### src/rtl/score_pkg.sv
// rtl/score_pkg.sv - shared score limits, rally timing defaults and round state encoding
package score_pkg;
  localparam int MAX_SCORE          = 7;
  localparam int MAX_SCORE_W        = $clog2(MAX_SCORE + 1);
  localparam int SERVE_DELAY_FRAMES = 60;
  localparam int POINT_HOLD_FRAMES  = 30;

  typedef enum logic [1:0] {
    RND_IDLE,
    RND_SERVE,
    RND_PLAY,
    RND_POINT
  } rnd_state_e;
endpackage

### src/rtl/frame_timer.sv
// rtl/frame_timer.sv - loadable frame down-counter shared by the serve and point holds
module frame_timer #(
  parameter int CNT_W = 6
) (
  input  logic             clk,
  input  logic             rst,
  input  logic             load,
  input  logic [CNT_W-1:0] load_val,
  input  logic             tick,
  output logic             done
);
  logic [CNT_W-1:0] cnt;

  // load wins over tick, so a tick on the entry edge is never counted
  always_ff @(posedge clk or posedge rst) begin
    if (rst) begin
      cnt <= '0;
    end else if (load) begin
      cnt <= load_val;
    end else if (tick && cnt != '0) begin
      cnt <= cnt - 1'b1;
    end
  end

  assign done = (cnt == '0) & tick;
endmodule

### src/rtl/round_ctrl.sv
// rtl/round_ctrl.sv - rally sequencer: serve countdown, play, point hold, score keeping
module round_ctrl #(
  parameter int SERVE_DELAY_FRAMES = score_pkg::SERVE_DELAY_FRAMES,
  parameter int POINT_HOLD_FRAMES  = score_pkg::POINT_HOLD_FRAMES
) (
  input  logic                            clk_i,
  input  logic                            rst_i,
  input  logic                            game_en_i,
  input  logic                            frame_tick_i,
  input  logic                            miss_left_i,
  input  logic                            miss_right_i,
  output logic [score_pkg::MAX_SCORE_W-1:0] p_score_o,
  output logic [score_pkg::MAX_SCORE_W-1:0] e_score_o,
  output logic                            ball_rst_o,
  output logic                            ball_en_o,
  output logic                            serve_dir_o
);
  import score_pkg::*;

  localparam int CNT_MAX = (SERVE_DELAY_FRAMES > POINT_HOLD_FRAMES) ?
                           SERVE_DELAY_FRAMES : POINT_HOLD_FRAMES;
  localparam int CNT_W   = $clog2(CNT_MAX + 1);

  localparam logic [CNT_W-1:0]       SERVE_LOAD = CNT_W'(SERVE_DELAY_FRAMES - 1);
  localparam logic [CNT_W-1:0]       HOLD_LOAD  = CNT_W'(POINT_HOLD_FRAMES - 1);
  localparam logic [MAX_SCORE_W-1:0] SCORE_MAX  = MAX_SCORE_W'(MAX_SCORE);

  rnd_state_e       state, state_next;
  logic             tmr_load;
  logic [CNT_W-1:0] tmr_val;
  logic             tmr_tick;
  logic             tmr_done;
  logic             score_clr;
  logic             inc_p;
  logic             inc_e;
  logic             dir_set;
  logic             dir_val;

  assign tmr_tick = frame_tick_i & ((state == RND_SERVE) | (state == RND_POINT));

  frame_timer #(
    .CNT_W(CNT_W)
  ) u_timer (
    .clk     (clk_i),
    .rst     (rst_i),
    .load    (tmr_load),
    .load_val(tmr_val),
    .tick    (tmr_tick),
    .done    (tmr_done)
  );

  always_ff @(posedge clk_i or posedge rst_i) begin
    if (rst_i) begin
      state <= RND_IDLE;
    end else begin
      state <= state_next;
    end
  end

  always_comb begin
    state_next = state;
    tmr_load   = 1'b0;
    tmr_val    = '0;
    score_clr  = 1'b0;
    inc_p      = 1'b0;
    inc_e      = 1'b0;
    dir_set    = 1'b0;
    dir_val    = serve_dir_o;
    if (!game_en_i) begin
      state_next = RND_IDLE;
    end else begin
      case (state)
        RND_IDLE: begin
          score_clr  = 1'b1;
          tmr_load   = 1'b1;
          tmr_val    = SERVE_LOAD;
          state_next = RND_SERVE;
        end
        RND_SERVE: begin
          if (tmr_done) state_next = RND_PLAY;
        end
        RND_PLAY: begin
          if (miss_left_i || miss_right_i) begin
            inc_e      = miss_left_i;
            inc_p      = miss_right_i;
            // a double miss has no loser to serve toward, so direction is kept
            dir_set    = miss_left_i ^ miss_right_i;
            dir_val    = miss_right_i;
            tmr_load   = 1'b1;
            tmr_val    = HOLD_LOAD;
            state_next = RND_POINT;
          end
        end
        RND_POINT: begin
          if (tmr_done) begin
            if (p_score_o == SCORE_MAX || e_score_o == SCORE_MAX) begin
              state_next = RND_IDLE;
            end else begin
              tmr_load   = 1'b1;
              tmr_val    = SERVE_LOAD;
              state_next = RND_SERVE;
            end
          end
        end
        default: state_next = RND_IDLE;
      endcase
    end
  end

  always_ff @(posedge clk_i or posedge rst_i) begin
    if (rst_i) begin
      p_score_o   <= '0;
      e_score_o   <= '0;
      serve_dir_o <= 1'b0;
    end else if (score_clr) begin
      p_score_o   <= '0;
      e_score_o   <= '0;
      serve_dir_o <= 1'b0;
    end else begin
      if (inc_p && p_score_o != SCORE_MAX) p_score_o <= p_score_o + 1'b1;
      if (inc_e && e_score_o != SCORE_MAX) e_score_o <= e_score_o + 1'b1;
      if (dir_set) serve_dir_o <= dir_val;
    end
  end

  assign ball_rst_o = (state == RND_IDLE) | (state == RND_SERVE);
  assign ball_en_o  = (state == RND_PLAY);
endmodule

### config.mk
export PLATFORM = asap7
export DESIGN_NAME = round_ctrl
export DESIGN_NICKNAME = d
export VERILOG_FILES = /design/src/rtl/score_pkg.sv /design/src/rtl/frame_timer.sv /design/src/rtl/round_ctrl.sv
export SDC_FILE = /design/constraint.sdc
export NUM_CORES = 1
export LEC_CHECK = 0
export BUFFER_PORTS_ARGS = -buffer_cell BUFx4_ASAP7_75t_R
export CORE_UTILIZATION = 45
export CORNER = TC
export CTS_CLUSTER_SIZE = 25
export DETAILED_ROUTE_END_ITERATION = 8
export PLACE_DENSITY = 0.66
export SLEW_MARGIN = 10
export SYNTH_ARGS = -nofsm -noshare
export SYNTH_HDL_FRONTEND = slang
export SYNTH_SLANG_ARGS = --single-unit
### constraint.sdc
# times in ps, capacitances in fF
create_clock -name clk_i -period 418 [get_ports clk_i]
set_clock_uncertainty 15 [all_clocks]
set_input_delay 20.9 -clock clk_i [delete_from_list [all_inputs] [get_ports clk_i]]
set_output_delay 20.9 -clock clk_i [all_outputs]
set_load 2 [all_outputs]
==> metrics, run 1 <==
Worst Hold Path EP state[1]; Crit Path Max Fanout 9; Critical R2R Capture u_timer.cnt[0]; P_leak 13.1 nW; top-count cell post-synth DFFASRHQNx1; dpl ws 148 ps; DRC Markers 0; DRT iter0 DRCs 20; RSZ-0062 raised after global routing no; Fin Setup TNS 0 ps; antenna-violating nets left 0; power per cell area 5460 nW/um^2; vias per cell 6.63; Max Cap Viol 0; hold path cells 3; Synth Flop Type DFFASRHQNx1; M4 usage 0.0181; hold buffers post-CTS 3; Die Width 7.85 um; global-route wire length before repair 498 um; largest family of logic cells by synthesized area compound AO/OA/AOI/OAI gates; Worst EP required 431 ps; insertion delay to the later sink of the worst-skew pair 43 ps; Post-DP HPWL 236 um; beginning of the worst hold path game_en_i; Seq pwr share 0.479; M3 Usage GRT 0.138; PortBufs 14; NetSw 36.9 uW; Ant. Diodes 0; Cells after DPL 173; clock power share 0.229; CTS root buf BUFx2; pin count of the biggest net entering global routing 16; Logic pwr share 0.292; main area contributors after synthesis DFFASRHQNx1, AOI221x1, INVx1, AND3x1, AO21x1; XOR/XNOR share of the synthesized area 0.0208; Worst-path clk slew 27 ps; site row count 21; I/O pin cnt 15; final worst slack 143 ps; Max Clk Rate 3.64 GHz; crit end category register; Placeable Area 32.8 um^2; CTS H-Tree Depth 1; Hold Path Class primary input to register; area leader, netlist DFFASRHQNx1; peak supply drop 3060 uV; M2 Usage GRT 0.144; post-CTS setup buffers 0; routed length on M3 160 um; busiest grt layer M2; Starting Density 0.470; Crit Path Category register to register; Slew headroom 0.592; First-pass DRT Iterations 2; CTS Buf Count 3; GRT Util Overall 0.0660; final hold slack 13.0 ps; remaining global-route overflow 0; Post-Syn Instances 108; Synth top area share 0.369; Unique masters post-synth 36; Final #Nets 145; vias in the first global route 1029; Async S/R FF share, synth 1.00; die area 61.6 um^2; post-synthesis adder-cell area fraction 0; Int Pwr 64.7 uW; Finished Layout Cells 180; via count 1193; YS warnings 1; min Tclk post-route 275 ps; Compound-Gate Fraction of Synth Area 0.310; FF-to-FF path depth 4; RR Startpoint state[1]; nature of the critical path startpoint register; Routability Congestion 0.493; M4 Wirelength 22 um; Layout area overhead 21.0%; Sink Count 15; TritonCTS clock tree done; switching share of power 0.363; final wirelength 313 um; Post-synth top cells DFFASRHQNx1, INVx1, AND3x1, AO21x1; cts repair resizes 0; wire per inst 1.74 um; outcome finished clean; Clock Tree Buf Depth 2; share of cells above drive strength 1 0.333; critical path arrival 287 ps; Seq/Total Area, Yosys 0.369; average cell area after synthesis 0.143 um^2; Slew @ Worst Pin 131 ps; final count of hold timing violations 0; Max Transition Viols Final 0; Pwr Total 102 uW; setup slack, reg-to-reg 143 ps; Final period util 0.658; synthesized cell area 15.4 um^2; M2 wire length 119 um; FF+latch count, synth 15; final setup fails 0; DIE HEIGHT 7.85 um; simple-gate share of the synthesized area 0.219
[cell type report]
class / count / area, um^2
multi-input combinational: 72 / 8.46
inverter: 15 / 0.671
tap: 42 / 1.22
clock buffer: 4 / 0.292
fill: 168 / 14.1
tie: 15 / 0.656
sequential: 15 / 5.69
timing repair buffer: 17 / 1.65
[flip-flops by register name, indices dropped and copies added, names as in the netlist]
register,count
serve_dir_o,1
p_score_o,3
state,2
e_score_o,3
u_timer.cnt,6
[per-layer routing]
| layer | part of all wire | vias up |
|---|---|---|
| M1 | - | 437 |
| M4 | 0.070 | 14 |
| M5 | 0.032 | 0 |
| M7 | 0 | - |
| M3 | 0.51 | 81 |
| M6 | 0 | 0 |
| M2 | 0.38 | 661 |
[worst max-delay path by stage]
stage	from	to	slack, ps	cells after the start
floorplan	state[1]	u_timer.cnt[1]	159	5
global placement	state[1]	u_timer.cnt[2]	154	4
detailed placement	state[1]	u_timer.cnt[2]	148	4
CTS	state[1]	u_timer.cnt[2]	146	4
global route	state[1]	u_timer.cnt[0]	138	4
finish	state[1]	u_timer.cnt[0]	143	4
[stage by stage]
stage,utilization,instance area [um^2]
global route,0.569,18.6
global placement,0.553,18.1
detailed placement,0.553,18.1
CTS,0.569,18.6
finish,0.569,18.6
floorplan,-,16.0
[worst max-delay path, stage by stage (launching register included)]
cell and delay (ps):
DFFASRHQNx1 92, INVx2 36, AND4x1 56, AO32x1 38, OR2x2 22
[cell usage in the layout (no fill, tap or decap), drive strengths merged]
cell type,n
AOI22,2
AND3,6
AO211,2
AO22,3
NOR2,3
DFFASRHQN,15
AO21,6
OR3,4
OR4,1
AOI21,4
NAND2,4
OAI22,1
AND5,1
TIEHI,15
AO32,1
BUF,21
OR2,3
AOI211,1
AOI221,3
OAI21,2
AO221,2
NAND3,2
OA22,1
AND4,5
INV,15
NOR3,1
AND2,4
OA21,4
OA211,4
XNOR2,2
[kinds of logic after synthesis]
logic type                after synthesis
and+or+nand+nor                        34
DFF                                    15
other                                   1
xor gates and xnor gates                2
buffers and inverters                  20
AOI/OAI and AO/OA                      36
[power groups by stage]
stage                     logic, mW  clock network [mW]  registers (mW)
after CTS                    0.0296              0.0242          0.0486
after global placement       0.0288                   0          0.0493
final                        0.0297              0.0233          0.0487
after global routing         0.0310              0.0252          0.0490
after floorplan              0.0241                   0          0.0481
after detailed placement     0.0291                   0          0.0497
Note: power is estimated with default switching activity, not from simulation.
==> inputs of run 2 (changes only) <==
- PLACE_DENSITY: 0.66 -> 0.69
- clock period: 418 -> 247 ps (I/O delays scaled with it)
==> metrics, run 2 (synthesis results as in run 1) <==
outcome finished clean; Layout area overhead 34.8%; leading cell type in the layout, fill and taps excluded BUFx3; I/O pin cnt 15; top layer in use M5; insertion delay to the later sink of the worst-skew pair 43 ps; Finished Layout Cells 204; via count 1224; Max Clk Rate 4.09 GHz; Routability Congestion 0.484; Worst-path clk slew 27 ps; Slew headroom 0.604; Hold Path Class primary input to register; CTS root buf BUFx2; footprint of the multi-input gates 8.47 um^2; power per cell area 9040 nW/um^2; global-route wire length before repair 503 um; PortBufs 14; largest registers u_timer.cnt x6, e_score_o x3, p_score_o x3; final wirelength 299 um; Post-DP Area 19.7 um^2; DRC Markers 0; Max Cap Viol 0; Clock Tree Buf Depth 2; final count of hold timing violations 0; die area 61.6 um^2; site row count 21; CTS H-Tree Depth 1; Largest register FFs 6; antenna-violating nets left 0; GRT Util Overall 0.0640; remaining global-route overflow 0; storage element area 5.69 um^2; Ant. Diodes 0; RSZ-0062 raised after global routing yes; M4 Wirelength 30 um; Final #Nets 169; share of cells above drive strength 1 0.438; P_leak 17.2 nW; crit end category register; DRT iter0 DRCs 41; DIE HEIGHT 7.85 um; Worst EP required 261 ps; Starting Density 0.470; Sink Count 15; vias in the first global route 1156; critical path arrival 258 ps; TritonCTS clock tree done; vias per cell 6.00; cts repair resizes 0; Max Transition Viols Final 0; wire per inst 1.47 um; Slew @ Worst Pin 127 ps; Crit Path Category register to register; Largest Register u_timer.cnt; final setup fails 0; peak supply drop 7850 uV; nature of the critical path startpoint register; routed length on M3 144 um; Placeable Area 32.8 um^2; Filler Cells Inserted 177; pin count of the biggest net entering global routing 16; Post-DP HPWL 235 um; final core utilization 0.633; commonest cells after routing, fill and taps aside BUFx3, DFFASRHQNx1, TIEHIx1; M2 wire length 111 um; Fin Setup TNS 0 ps; First-pass DRT Iterations 2; CTS Buf Count 3; Crit Path Max Fanout 6; Cells after DPL 191; Die Width 7.85 um; Final period util 0.989; Finished Cell Area 20.7 um^2; min Tclk post-route 244 ps
## run 2: cell count changes in the layout (fill, tap and decap cells not counted)
cell / previous run / this run
AND4x1: 4 / 3
AND4x2: 1 / 2
BUFx3: 0 / 24
## run 2: where the power goes
group / leakage, nW / switching, mW / internal (mW)
registers: 2.56 / 0.0120 / 0.0666
clock network: 0.273 / 0.0226 / 0.0165
logic: 14.3 / 0.0308 / 0.0392
## run 2: layout make-up
type                            instances  area share
Timing Repair Buffer                   41       0.181
Clock buffer                            4      0.0141
Sequential cell                        15       0.274
Tie cell                               15      0.0316
Multi-Input combinational cell         72       0.408
Inverter                               15      0.0323
Tap cell                               42      0.0590
## run 2: path summary, 6_finish.rpt
kind	cells after the start	from	slack (ps)	end
min in group asynchronous	3	rst_i	4	u_timer.cnt[5]
max in group asynchronous	3	rst_i	187	state[1]
worst min register to register	2	p_score_o[2]	57	p_score_o[2]
worst max-delay path	4	u_timer.cnt[3]	3	u_timer.cnt[2]
worst min-delay path	3	game_en_i	3	state[1]
worst max register to register	4	u_timer.cnt[3]	3	u_timer.cnt[2]
## run 2: per-stage QoR
step	hold slack, ps	total power, mW	setup WS, ps
finish	3.39	0.188	2.76
global route	0.774	0.195	-2.55
CTS	1.65	0.182	1.61
detailed placement	39.1	0.141	-1.30
global placement	38.8	0.141	-4.63
floorplan	6.84	0.122	-12.3
## run 2: critical path, stage by stage, from the launching register on
cell and delay [ps]:
DFFASRHQNx1 79, NAND3x1 30, OA211x2 46, AO221x2 30, AO211x2 29
## run 2: timing repair
item | in CTS | in global routing
hold endpoints to repair | 19 | 0
setup endpoints to repair | 1 | 7
setup buffers | 1 | 5
cloned | 0 | 0
hold buffers | 3 | 0
pin swaps | 0 | 2
## run 2: layer usage
metal  GRT usage  up-vias
M5        0.0216        0
M7             0        -
M2         0.147      654
M6             0        0
M4        0.0188       15
M3         0.127       70
M1             -      485
==> inputs of run 3 (changes only) <==
--- a/constraint.sdc
+++ b/constraint.sdc
@@ -4,3 +4,3 @@
 set_input_delay 12.35 -clock clk_i [delete_from_list [all_inputs] [get_ports clk_i]]
 set_output_delay 12.35 -clock clk_i [all_outputs]
-set_load 2 [all_outputs]
+set_load 1 [all_outputs]
==> metrics, run 3 (synthesis results as in run 1) <==
outcome complete, but fails checks; failing checks negative setup slack; Post-DP Area 19.6 um^2; DIE HEIGHT 7.85 um; via count 1275; I/O pin cnt 15; commonest cells after routing, fill and taps aside BUFx3, DFFASRHQNx1, TIEHIx1; remaining global-route overflow 0; P_leak 17.0 nW; Max Clk Rate 4.05 GHz; Worst EP required 263 ps; NetSw 63.6 uW; Slew headroom 0.597; First-pass DRT Iterations 2; Cells after DPL 190; Sink Count 15; final wirelength 322 um; peak supply drop 4550 uV; Crit Path Category register to register; Layout area overhead 34.3%; GRT Util Overall 0.0701; final hold slack 4.35 ps; CTS Buf Count 3; share of cells above drive strength 1 0.441; wire per inst 1.59 um; Routability Congestion 0.512; worst path cell trace AND3x1, AND4x2, AO32x1, OR2x2; Hold Path Class primary input to async pin; clock power share 0.212; Die Width 7.85 um; Slew @ Worst Pin 129 ps; CTS root buf BUFx2; Seq pwr share 0.420; leading cell type in the layout, fill and taps excluded BUFx3; Critical Path Slowest Stage Cell DFFASRHQNx1; Post-DP HPWL 253 um; Final #Nets 168; Finished Cell Area 20.7 um^2; Critical R2R Capture u_timer.cnt[3]; RR Startpoint u_timer.cnt[0]; Ant. Diodes 0; Largest register FFs 6; RSZ-0062 raised after global routing yes; final core utilization 0.631; DRT iter0 DRCs 29; DRC Markers 0; crit end category register; final worst slack -0.105 ps; largest registers u_timer.cnt x6, e_score_o x3, p_score_o x3; critical path arrival 263 ps; PortBufs 14; Int Pwr 121 uW; Filler Cells Inserted 175; Logic pwr share 0.367; site row count 21; TritonCTS clock tree done; CTS H-Tree Depth 1; FF-to-FF path depth 4; setup slack, reg-to-reg -0.1 ps; pin count of the biggest net entering global routing 16; Max Transition Viols Final 0; antenna-violating nets left 0; Placeable Area 32.8 um^2; Finished Layout Cells 203; Clock Tree Buf Depth 2; global-route wire length before repair 527 um; Max Cap Viol 0; vias in the first global route 1223; min Tclk post-route 247 ps; Crit Path Max Fanout 5; Starting Density 0.470; vias per cell 6.28; die area 61.6 um^2; power per cell area 8930 nW/um^2; delay of the slowest critical-path stage 77 ps; final setup fails 2; final count of hold timing violations 0; Largest Register u_timer.cnt; insertion delay to the later sink of the worst-skew pair 43 ps; Worst-path clk slew 28 ps; nature of the critical path startpoint register; switching share of power 0.345; Final period util 1.00
run 3: changes by cell type in the layout (fill, tap and decap cells not counted):
cell and change:
INVx2 +1, INVx1 -1, BUFx3 -1
run 3: power by group through the flow:
stage	clock, mW	sequential (mW)	combinational (mW)
after floorplan	0	0.0814	0.0399
after global placement	0	0.0792	0.0645
after detailed placement	0	0.0798	0.0650
after CTS	0.0400	0.0779	0.0664
after global routing	0.0425	0.0784	0.0707
final	0.0392	0.0776	0.0678
run 3: worst max-delay path by stage:
stage                        start              to  slack (ps)  depth (start not counted)
finish              u_timer.cnt[0]  u_timer.cnt[3]        -0.1                          4
global placement          state[1]  u_timer.cnt[1]           6                          4
detailed placement        state[0]  u_timer.cnt[2]           1                          4
CTS                 u_timer.cnt[3]  u_timer.cnt[2]         0.1                          4
floorplan                 state[1]  u_timer.cnt[1]          -4                          5
global route        u_timer.cnt[0]  u_timer.cnt[3]          -4                          4
run 3: repair_timing:
item                                    CTS  global route
endpoints found under the setup margin    1             6
endpoints found under the hold margin    19             0
gates resized for setup                   0             2
gates cloned                              0             0
hold buffers                              3             0
pin swaps                                 0             5
setup buffers                             1             5
run 3: critical path: cells and delay by family (launching register included):
| family | cells | cell delay, ps |
|---|---|---|
| AND/OR/NAND/NOR | 3 | 107 |
| AO/OA/AOI/OAI | 1 | 34 |
| flip-flops | 1 | 77 |
run 3: metal layers:
layer | GRT usage | routed length (um)
M5 | 0.0267 | 12
M3 | 0.158 | 175
M7 | 0 | 0
M4 | 0.0194 | 26
M6 | 0 | 0
M2 | 0.137 | 108
run 3: stage by stage:
stage	worst slack, ps	setup TNS [ps]	power (mW)
6_report	-0.105	-0.204	0.185
5_1_grt	-3.91	-7.81	0.192
4_1_cts	0.0969	0	0.184
3_5_place_dp	1.35	0	0.145
3_3_place_gp	6.34	0	0.144
2_1_floorplan	-4.37	-4.37	0.121
run 3: final cells by class:
cell class	instances	area (um^2)	area share
clock buffers	4	0.292	0.0141
repair buffers	40	3.66	0.177
well taps	42	1.22	0.0592
inverters	15	0.685	0.0331
multi-input cells	72	8.47	0.410
flip-flops and latches	15	5.69	0.275
tie cells	15	0.656	0.0317
